--- config.mk ---
export PLATFORM = asap7
export DESIGN_NAME = hazard_stall_controller
export DESIGN_NICKNAME = d
export VERILOG_FILES = /design/src/rtl/hazard_stall_controller.sv
export SDC_FILE = /design/constraint.sdc
export NUM_CORES = 1
export LEC_CHECK = 0
export ABC_AREA = 0
export ABC_CLOCK_PERIOD_IN_PS = 330
export BUFFER_PORTS_ARGS = -buffer_cell BUFx2_ASAP7_75t_R
export CAP_MARGIN = 10
export CORE_ASPECT_RATIO = 0.7
export CORE_MARGIN = 1.5
export CORE_UTILIZATION = 55
export CORNER = BC
export DETAILED_ROUTE_END_ITERATION = 10
export PLACE_DENSITY = 0.84
export SLEW_MARGIN = 10
export SYNTH_ARGS = -nofsm -noshare
export SYNTH_HDL_FRONTEND = slang
export SYNTH_SLANG_ARGS = --single-unit
--- constraint.sdc ---
# times in ps, capacitances in fF
create_clock -name clk -period 330 [get_ports clk]
set_input_delay 66 -clock clk [delete_from_list [all_inputs] [get_ports clk]]
set_output_delay 66 -clock clk [all_outputs]
set_load 5 [all_outputs]
--- src/rtl/hazard_stall_controller.sv ---
// Pipeline sequencing for the 5-stage RV32I core: stage flush/bubble control,
// EX operand forwarding, data-cache miss freeze FSM and performance counters.
module hazard_stall_controller #(
    parameter int CNT_W        = 32,
    parameter int MISS_TIMEOUT = 1024
) (
    input  logic             clk,
    input  logic             rst,
    input  logic [4:0]       reg1_srcD,
    input  logic [4:0]       reg2_srcD,
    input  logic [4:0]       reg1_srcE,
    input  logic [4:0]       reg2_srcE,
    input  logic [4:0]       reg_dstE,
    input  logic [4:0]       reg_dstM,
    input  logic [4:0]       reg_dstW,
    input  logic             wb_select_E,
    input  logic             reg_write_en_M,
    input  logic             reg_write_en_W,
    input  logic             br_E,
    input  logic             jalr_E,
    input  logic             jal_D,
    input  logic             mem_access_M,
    input  logic             cache_miss,
    output logic             flushF,
    output logic             flushD,
    output logic             flushE,
    output logic             flushM,
    output logic             flushW,
    output logic             bubbleF,
    output logic             bubbleD,
    output logic             bubbleE,
    output logic             bubbleM,
    output logic             bubbleW,
    output logic [1:0]       op1_sel,
    output logic [1:0]       op2_sel,
    output logic [CNT_W-1:0] miss_count,
    output logic [CNT_W-1:0] stall_cycles,
    output logic             miss_timeout
);

    localparam logic [0:0] RUN  = 1'b0;
    localparam logic [0:0] WAIT = 1'b1;

    localparam int                WAIT_W    = $clog2(MISS_TIMEOUT + 1);
    localparam logic [WAIT_W-1:0] WAIT_MAX  = WAIT_W'(MISS_TIMEOUT);
    localparam logic [WAIT_W-1:0] WAIT_LAST = WAIT_W'(MISS_TIMEOUT - 1);
    localparam logic [CNT_W-1:0]  CNT_ONE   = CNT_W'(1);

    logic [0:0]        r_state;
    logic [WAIT_W-1:0] r_wait_cnt;
    logic [CNT_W-1:0]  r_miss_count;
    logic [CNT_W-1:0]  r_stall_cycles;
    logic              r_miss_timeout;

    logic w_miss_start;
    logic w_miss_stall;
    logic w_load_use;
    logic w_ctrl_xfer;
    logic w_load_bubble;

    // The freeze lasts exactly as long as cache_miss is high: the cycle the
    // line arrives is the release cycle, so the pipe advances on that edge.
    assign w_miss_start  = (r_state == RUN) && mem_access_M && cache_miss;
    assign w_miss_stall  = cache_miss && ((r_state == WAIT) || mem_access_M);
    assign w_load_use    = wb_select_E && (reg_dstE != 5'd0) &&
                           ((reg_dstE == reg1_srcD) || (reg_dstE == reg2_srcD));
    assign w_ctrl_xfer   = br_E || jalr_E;
    assign w_load_bubble = !w_miss_stall && w_load_use && !w_ctrl_xfer;

    function automatic logic [1:0] fwd_sel(input logic [4:0] src);
        if (reg_write_en_M && (reg_dstM != 5'd0) && (reg_dstM == src))
            return 2'b01;
        else if (reg_write_en_W && (reg_dstW != 5'd0) && (reg_dstW == src))
            return 2'b10;
        else
            return 2'b00;
    endfunction

    always_comb begin
        // NOTE: every output gets a default first so no path can infer a latch.
        {flushF, flushD, flushE, flushM, flushW}      = 5'b00000;
        {bubbleF, bubbleD, bubbleE, bubbleM, bubbleW} = 5'b00000;
        op1_sel = 2'b00;
        op2_sel = 2'b00;
        if (rst) begin
            {flushF, flushD, flushE, flushM, flushW} = 5'b11111;
        end else begin
            op1_sel = fwd_sel(reg1_srcE);
            op2_sel = fwd_sel(reg2_srcE);
            if (w_miss_stall) begin
                {bubbleF, bubbleD, bubbleE, bubbleM} = 4'b1111;
                flushW = 1'b1;
            end else if (w_ctrl_xfer) begin
                // A taken transfer discards the ID instruction, so any load-use on it is moot.
                flushD = 1'b1;
                flushE = 1'b1;
            end else if (w_load_use) begin
                bubbleF = 1'b1;
                bubbleD = 1'b1;
                flushE  = 1'b1;
            end else if (jal_D) begin
                flushD = 1'b1;
            end
        end
    end

    // NOTE: sequential state uses non-blocking assignments so every register
    // samples the pre-edge values regardless of statement order.
    always_ff @(posedge clk) begin
        if (rst) begin
            r_state        <= RUN;
            r_wait_cnt     <= '0;
            r_miss_count   <= '0;
            r_stall_cycles <= '0;
            r_miss_timeout <= 1'b0;
        end else begin
            if (w_miss_stall || w_load_bubble)
                r_stall_cycles <= r_stall_cycles + CNT_ONE;

            if (r_state == RUN) begin
                r_wait_cnt <= '0;
                if (w_miss_start) begin
                    r_state      <= WAIT;
                    r_miss_count <= r_miss_count + CNT_ONE;
                end
            end else if (cache_miss) begin
                if (r_wait_cnt != WAIT_MAX)
                    r_wait_cnt <= r_wait_cnt + 1'b1;
                if (r_wait_cnt >= WAIT_LAST)
                    r_miss_timeout <= 1'b1;
            end else begin
                r_state    <= RUN;
                r_wait_cnt <= '0;
            end
        end
    end

    assign miss_count   = r_miss_count;
    assign stall_cycles = r_stall_cycles;
    assign miss_timeout = r_miss_timeout;

endmodule

==> results of run 1 <==
## per-stage QoR
stage	util (%)	setup WS, ps	area [um^2]	hold WS [ps]
global placement	65.6	36.2	72.6	36.1
CTS	67.6	34.0	74.7	37.9
floorplan	-	39.9	63.4	35.3
global route	67.6	28.1	74.7	39.7
detailed placement	65.6	34.3	72.6	37.7
finish	67.6	34.5	74.7	37.9
## synth_stat cells, drive strengths merged
cell type	instances
DFFHQN	77
INV	70
OR3	44
AND3	34
XNOR2	30
NAND2	25
OR4	25
BUF	24
AND2	23
OAI21	21
XOR2	21
OR2	20
NOR2	19
OR5	16
AO21	14
AOI21	11
OA211	9
OA21	8
AND4	6
NOR3	3
AOI211	2
AND5	1
NAND3	1
TIELO	1
## state kept, by name, indices dropped and copies added (netlist names)
register	count
miss_count	32
stall_cycles	32
r_wait_cnt	11
miss_timeout	1
r_state	1
## power groups by stage
stage	clock network [uW]	logic [uW]	registers (uW)
floorplan	0	56.7	367
global placement	0	78.5	367
detailed placement	0	79.5	367
CTS	288	79.7	354
global route	299	82.4	354
finish	287	79.3	354
## routing by layer
layer	share of wire [%]	up-vias	track usage [%]
M7	0	-	0
M6	0	0	0
M5	4.5	0	2.88
M4	12	67	4.23
M3	45	313	15.6
M2	38	2500	19.1
M1	-	1908	-
## cells in the final DEF, fill, tap and decap left out
cell type  count
NOR2x1        19
AND3x1        34
AOI211x1       2
AND2x4         1
AO21x1        14
OA21x2         8
XOR2x2        21
AND4x1         6
OA211x2        9
OR5x2          1
BUFx2        124
XNOR2x1        5
XNOR2x2       25
BUFx4f         1
INVx1         70
OR4x2          4
INVx3          1
AND5x1         1
DFFHQNx1      77
OR4x1         21
NOR3x1         3
OR2x2         19
NAND2x1       25
OR3x1         40
BUFx24         1
BUFx3          3
NAND3x1        1
TIELOx1        1
AND2x2        22
OR3x4          4
OAI21x1       21
OR5x1         15
OR2x4          1
AOI21x1       11
BUFx12         2
BUFx4          9
## how the worst max path moves through the flow
stage	from	end	slack [ps]
after global placement	reg_dstE[1]	bubbleF	36
final	reg_dstE[2]	bubbleF	35
after CTS	reg_dstE[0]	bubbleF	34
after detailed placement	reg_dstE[0]	bubbleF	34
after global routing	reg_dstE[1]	bubbleF	28
after floorplan	reg2_srcD[2]	flushD	40
## area by class of cell
type,instances,share of cell area (%)
clock inverter,1,0.0976
timing repair buffer,125,12.3
sequential,77,30.0
multi-input combinational,333,48.2
clock buffer,15,2.79
inverter,70,4.10
tap,64,2.50
tie,1,0.0585
## cells by family (layout without fill, tap and decap cells)
| group | Yosys count | after routing | synth area share, % |
|---|---|---|---|
| AO/OA/AOI/OAI | 65 | 65 | 11.3 |
| flip-flops | 77 | 77 | 35.4 |
| buffers and inverters | 94 | 211 | 7.71 |
| other | 1 | 1 | 0.0690 |
| AND/OR/NAND/NOR | 217 | 217 | 32.4 |
| XOR/XNOR | 51 | 51 | 13.0 |
==> metrics.cfg, run 1 <==
[synthesis]
syn_inst = 505
ys_types = 31
synth.avg_cell_area_um2 = 0.125
synth_top_area_share_pct = 35.4
ys_warn_count = 1
synth_area_um2 = 63.4
synth.largest_area_cell = DFFHQNx1
synth_seq_area_share_pct = 35.4
ys_seq_elements = 77
syn_nets = 550
ys_top_cells_by_area = DFFHQNx1, XNOR2x2, OR3x1

[sta]
rsz0062_at_grt = false
hold_violations = 0
finalSetupViolations = 0
worst_pin_slew_ps = 101
fmax_mhz = 3380
tns_ps = 0
drv_slew = 0
fin_crit_sh_pct = 89.5
slew_headroom_pct = 68.5
skew_ps = 3.55
fin_crit_ps = 295

[worst_hold_path]
min_to = miss_timeout$_SDFFE_PP0P_
min_path_cells = 1
hold_start = miss_timeout$_SDFFE_PP0P_
hold_class = reg2reg

[routing]
drtIter0Drc = 144
wl_m4_um = 160
wire_per_inst_um = 1.93
vias = 4788
post_drt_via_cell_ratio = 6.98
routed_wl_um = 1320
dr.pass1.iters = 4
ant_nets = 0
wl_m3_um = 593
drt-m2-wl_um = 508
drc = 0

[floorplanning]
die_y_um = 12.0
start_util_pct = 57.3
dieWidth_um = 15.8
pin_count = 124
die_area_um2 = 190
rows = 32
coreArea_um2 = 111

[clock_network]
clk_path_buf_depth = 2
cts_root_buffer = BUFx4
postCtsSetupRepairBufs = 0
clock-sinks = 77
clock_latency_ps = 48
cts_hold_buf = 0
numCtsBuffers = 9
cts_tree = done
ctsResizeCount = 0
cts.clk_slew.worst_paths_ps = 17
h-tree-depth = 3

[global_routing]
grt_use_total_pct = 8.52
grt_max_degree = 55
overflow = 0
grt_pass1_wl_um = 2160
grt_pass1_vias = 4597

[final_layout]
fill_cells = 609
stdcell_count = 686
fin_nets = 662
ff_latch_area_um2 = 22.5
multi_input_area_um2 = 36.0
antenna_cells = 0
areaGrowthSynthToFinish_pct = 17.9
drive_above_1_share_pct = 41.2

[pwr]
p_total_uw = 720
p_clk_share_pct = 39.9
power_leakage_uw = 0.0500
peakVddDrop_uv = 3010
p_int_uw = 555
seqPwrFrac_pct = 49.1
switching_share_pct = 23.0
comb_power_share_pct = 11.0
p_per_area_nw_per_um2 = 9640
p_sw_uw = 165

[setup_path]
path_delay_family = simple AND/OR/NAND/NOR gates
reg2reg_to = miss_count[31]$_SDFFE_PP0P_
reg2reg_from = miss_count[15]$_SDFFE_PP0P_
crit_path_frequent_cell = BUFx2
max_stage_delay_ps = 36
r2r_cells = 6
path_cells = BUFx2, XOR2x2, OR5x1, AOI211x1, OR2x2, AND2x2, BUFx2
slowest_stage = OR5x1
reg2reg_slack_ps = 59
end_kind = output pin
worst_ep_arrival_time_ps = 229
cp.depth = 7
crit_type = in2out
cp.required_ps = 264
crit_buf_inv = 2
critPathMaxFanout = 6
start_kind = input port

[place]
portBuffers = 122
dp_cells = 670
routabilityCongestion = 0.558
dp.final_hpwl_um = 1040

[run_status]
status = finished clean

[flow_run]
cap_violations = 0

Note: power is estimated with default switching activity, not from simulation.
==> inputs of run 2 (changes only) <==
--- a/config.mk
+++ b/config.mk
@@ -9,10 +9,11 @@
 export ABC_CLOCK_PERIOD_IN_PS = 330
 export BUFFER_PORTS_ARGS = -buffer_cell BUFx2_ASAP7_75t_R
 export CAP_MARGIN = 10
-export CORE_ASPECT_RATIO = 0.7
+export CORE_ASPECT_RATIO = 1.25
 export CORE_MARGIN = 1.5
 export CORE_UTILIZATION = 55
 export CORNER = BC
+export CTS_CLUSTER_DIAMETER = 15
 export DETAILED_ROUTE_END_ITERATION = 10
 export PLACE_DENSITY = 0.84
 export SLEW_MARGIN = 10
==> constraint.sdc (replaced) <==
# times in ps, capacitances in fF
create_clock -name clk -period 330 [get_ports clk]
set_input_delay 16.5 -clock clk [delete_from_list [all_inputs] [get_ports clk]]
set_output_delay 16.5 -clock clk [all_outputs]
set_load 5 [all_outputs]
==> metrics.cfg, run 2 (synthesized netlist as in run 1, its figures left out) <==
[run_status]
status = finished clean

[floorplanning]
start_util_pct = 55.8  ; -1.5 points
coreArea_um2 = 114  ; +2.7%
die_area_um2 = 189  ; -0.33%
rows = 44  ; +38%
pin_count = 124  ; unchanged
die_y_um = 15  ; +25%
dieWidth_um = 12.6  ; -20%

[pwr]
peakVddDrop_uv = 3570  ; +19%
p_total_uw = 728  ; +1.2%
p_sw_uw = 173  ; +4.9%
seqPwrFrac_pct = 48.5  ; -0.6 points
power_leakage_uw = 0.0503  ; +0.57%
switching_share_pct = 23.8  ; +0.84 points
comb_power_share_pct = 11.1  ; about the same
p_int_uw = 555  ; about the same
p_per_area_nw_per_um2 = 9620  ; -0.21%
p_clk_share_pct = 40.4  ; +0.5 points

[setup_path]
reg2reg_from = miss_count[15]$_SDFFE_PP0P_
slowest_stage = OR5x1
crit_type = reg2reg
cp.required_ps = 375  ; +111 ps
critPathMaxFanout = 10  ; +4
path_cells = OR5x1, OR4x1, OR5x1, OR5x1, XNOR2x1, AND2x4
reg2reg_slack_ps = 60  ; about the same
crit_path_frequent_cell = OR5x1
crit_buf_inv = 0  ; -2
end_kind = flop
r2r_cells = 6  ; unchanged
reg2reg_to = miss_count[31]$_SDFFE_PP0P_
path_delay_family = simple AND/OR/NAND/NOR gates
start_kind = flop
max_stage_delay_ps = 56  ; +20 ps
worst_ep_arrival_time_ps = 315  ; +86 ps

[place]
portBuffers = 122  ; unchanged
routabilityCongestion = 0.543  ; -2.6%
dp_slack_ps = 58.9  ; +24.6 ps
dp_cells = 696  ; +3.9%
placed_area_um2 = 73.4  ; +1.2%
dp.final_hpwl_um = 1050  ; +0.91%

[routing]
routed_wl_um = 1300  ; -1.8%
wire_per_inst_um = 1.82  ; -5.5%
top_layer = M5
drc = 0  ; unchanged
dr.pass1.iters = 3  ; -1
drt-m2-wl_um = 448  ; -12%
post_drt_via_cell_ratio = 6.65  ; -4.7%
ant_nets = 0  ; unchanged
vias = 4745  ; -0.90%
wl_m4_um = 96  ; -40%
wl_m3_um = 669  ; +13%
drtIter0Drc = 121  ; -16%

[clock_network]
cts_tree = done
postCtsSetupRepairBufs = 0  ; unchanged
clk_path_buf_depth = 2  ; unchanged
cts.clk_slew.worst_paths_ps = 19  ; +2 ps
ctsResizeCount = 0  ; unchanged
cts_root_buffer = BUFx4
h-tree-depth = 3  ; unchanged
clock-sinks = 77  ; unchanged
clock_latency_ps = 48  ; about the same
numCtsBuffers = 9  ; unchanged

[final_layout]
areaGrowthSynthToFinish_pct = 19.5
fin_nets = 665  ; +0.45%
antenna_cells = 0  ; unchanged
fin_area_um2 = 75.7  ; +1.4%
fill_cells = 593  ; -2.6%
drive_above_1_share_pct = 41.4  ; +0.28 points
layout_common_cells = BUFx2, DFFHQNx1, INVx1, OR3x1, AND3x1
stdcell_count = 713  ; +3.9%
final_common_cell = BUFx2

[sta]
skew_ps = 3.63  ; +0.0788 ps
rsz0062_at_grt = false
setup_ws_ps = 60.2  ; +25.6 ps
fmax_mhz = 3710  ; +9.5%
slew_headroom_pct = 77.0  ; +8.5 points
finalSetupViolations = 0  ; unchanged
tns_ps = 0  ; unchanged
fin_crit_sh_pct = 81.8  ; -7.8 points
worst_pin_slew_ps = 73.6  ; -27.3 ps
fin_crit_ps = 270  ; -25.6 ps
drv_slew = 0  ; unchanged
hold_violations = 0  ; unchanged

[global_routing]
overflow = 0  ; unchanged
grt_max_degree = 32  ; -42%
grt_pass1_wl_um = 2150  ; -0.37%
grt_use_total_pct = 8.45  ; -0.071 points
grt_pass1_vias = 4759  ; +3.5%

[worst_hold_path]
min_to = miss_count[0]$_SDFFE_PP0P_
hold_class = in2reg
hold_start = mem_access_M
min_path_cells = 4  ; +3

[flow_run]
cap_violations = 0  ; unchanged

run 2: timing repair:
item	4_1_cts	5_1_grt
endpoints found under the setup margin	0	0
endpoints found under the hold margin	1	0
hold buffers	1	0
run 2: how the worst max path moves through the flow:
stage | start | to | slack (ps) | cells past startpoint
after global routing | miss_count[6]$_SDFFE_PP0P_ | miss_count[31]$_SDFFE_PP0P_ | 55 | 6
after CTS | miss_count[15]$_SDFFE_PP0P_ | miss_count[31]$_SDFFE_PP0P_ | 61 | 6
after global placement | miss_count[15]$_SDFFE_PP0P_ | miss_count[31]$_SDFFE_PP0P_ | 63 | 6
final | miss_count[15]$_SDFFE_PP0P_ | miss_count[31]$_SDFFE_PP0P_ | 60 | 6
after floorplan | miss_count[15]$_SDFFE_PP0P_ | miss_count[31]$_SDFFE_PP0P_ | 73 | 7
after detailed placement | miss_count[15]$_SDFFE_PP0P_ | miss_count[31]$_SDFFE_PP0P_ | 59 | 6
run 2: layout make-up:
type	instances	area (um^2)	share of cell area (%)
tie	1	0.0437	0.0577
clock buffer	13	1.98	2.62
tap	88	2.57	3.39
timing repair buffer	128	9.40	12.4
multi-input combinational	333	36.0	47.5
sequential	77	22.5	29.6
inverter	70	3.06	4.04
clock inverter	3	0.248	0.327
run 2: power by group through the flow:
stage               registers [uW]  logic [uW]  clock network, uW
global placement               367        79.5                  0
global route                   353        83.5                308
CTS                            354        80.9                296
finish                         354        80.6                294
floorplan                      367        56.7                  0
detailed placement             367        80.4                  0
run 2: worst min-delay path, stage by stage:
cell and delay, ps:
BUFx2 12, NAND3x1 19, NAND2x1 8, AND3x1 13
run 2: layer usage:
layer	vias up	GRT usage [%]
M7	-	0
M6	0	0
M5	0	3.40
M4	91	2.67
M3	278	18.1
M2	2462	16.7
M1	1914	-
run 2: metrics by stage:
step	hold slack [ps]	util, %
2_1_floorplan	21.4	-
3_3_place_gp	36.1	64.7
3_5_place_dp	36.6	64.7
4_1_cts	6.40	66.7
5_1_grt	6.33	66.7
6_report	8.14	66.7
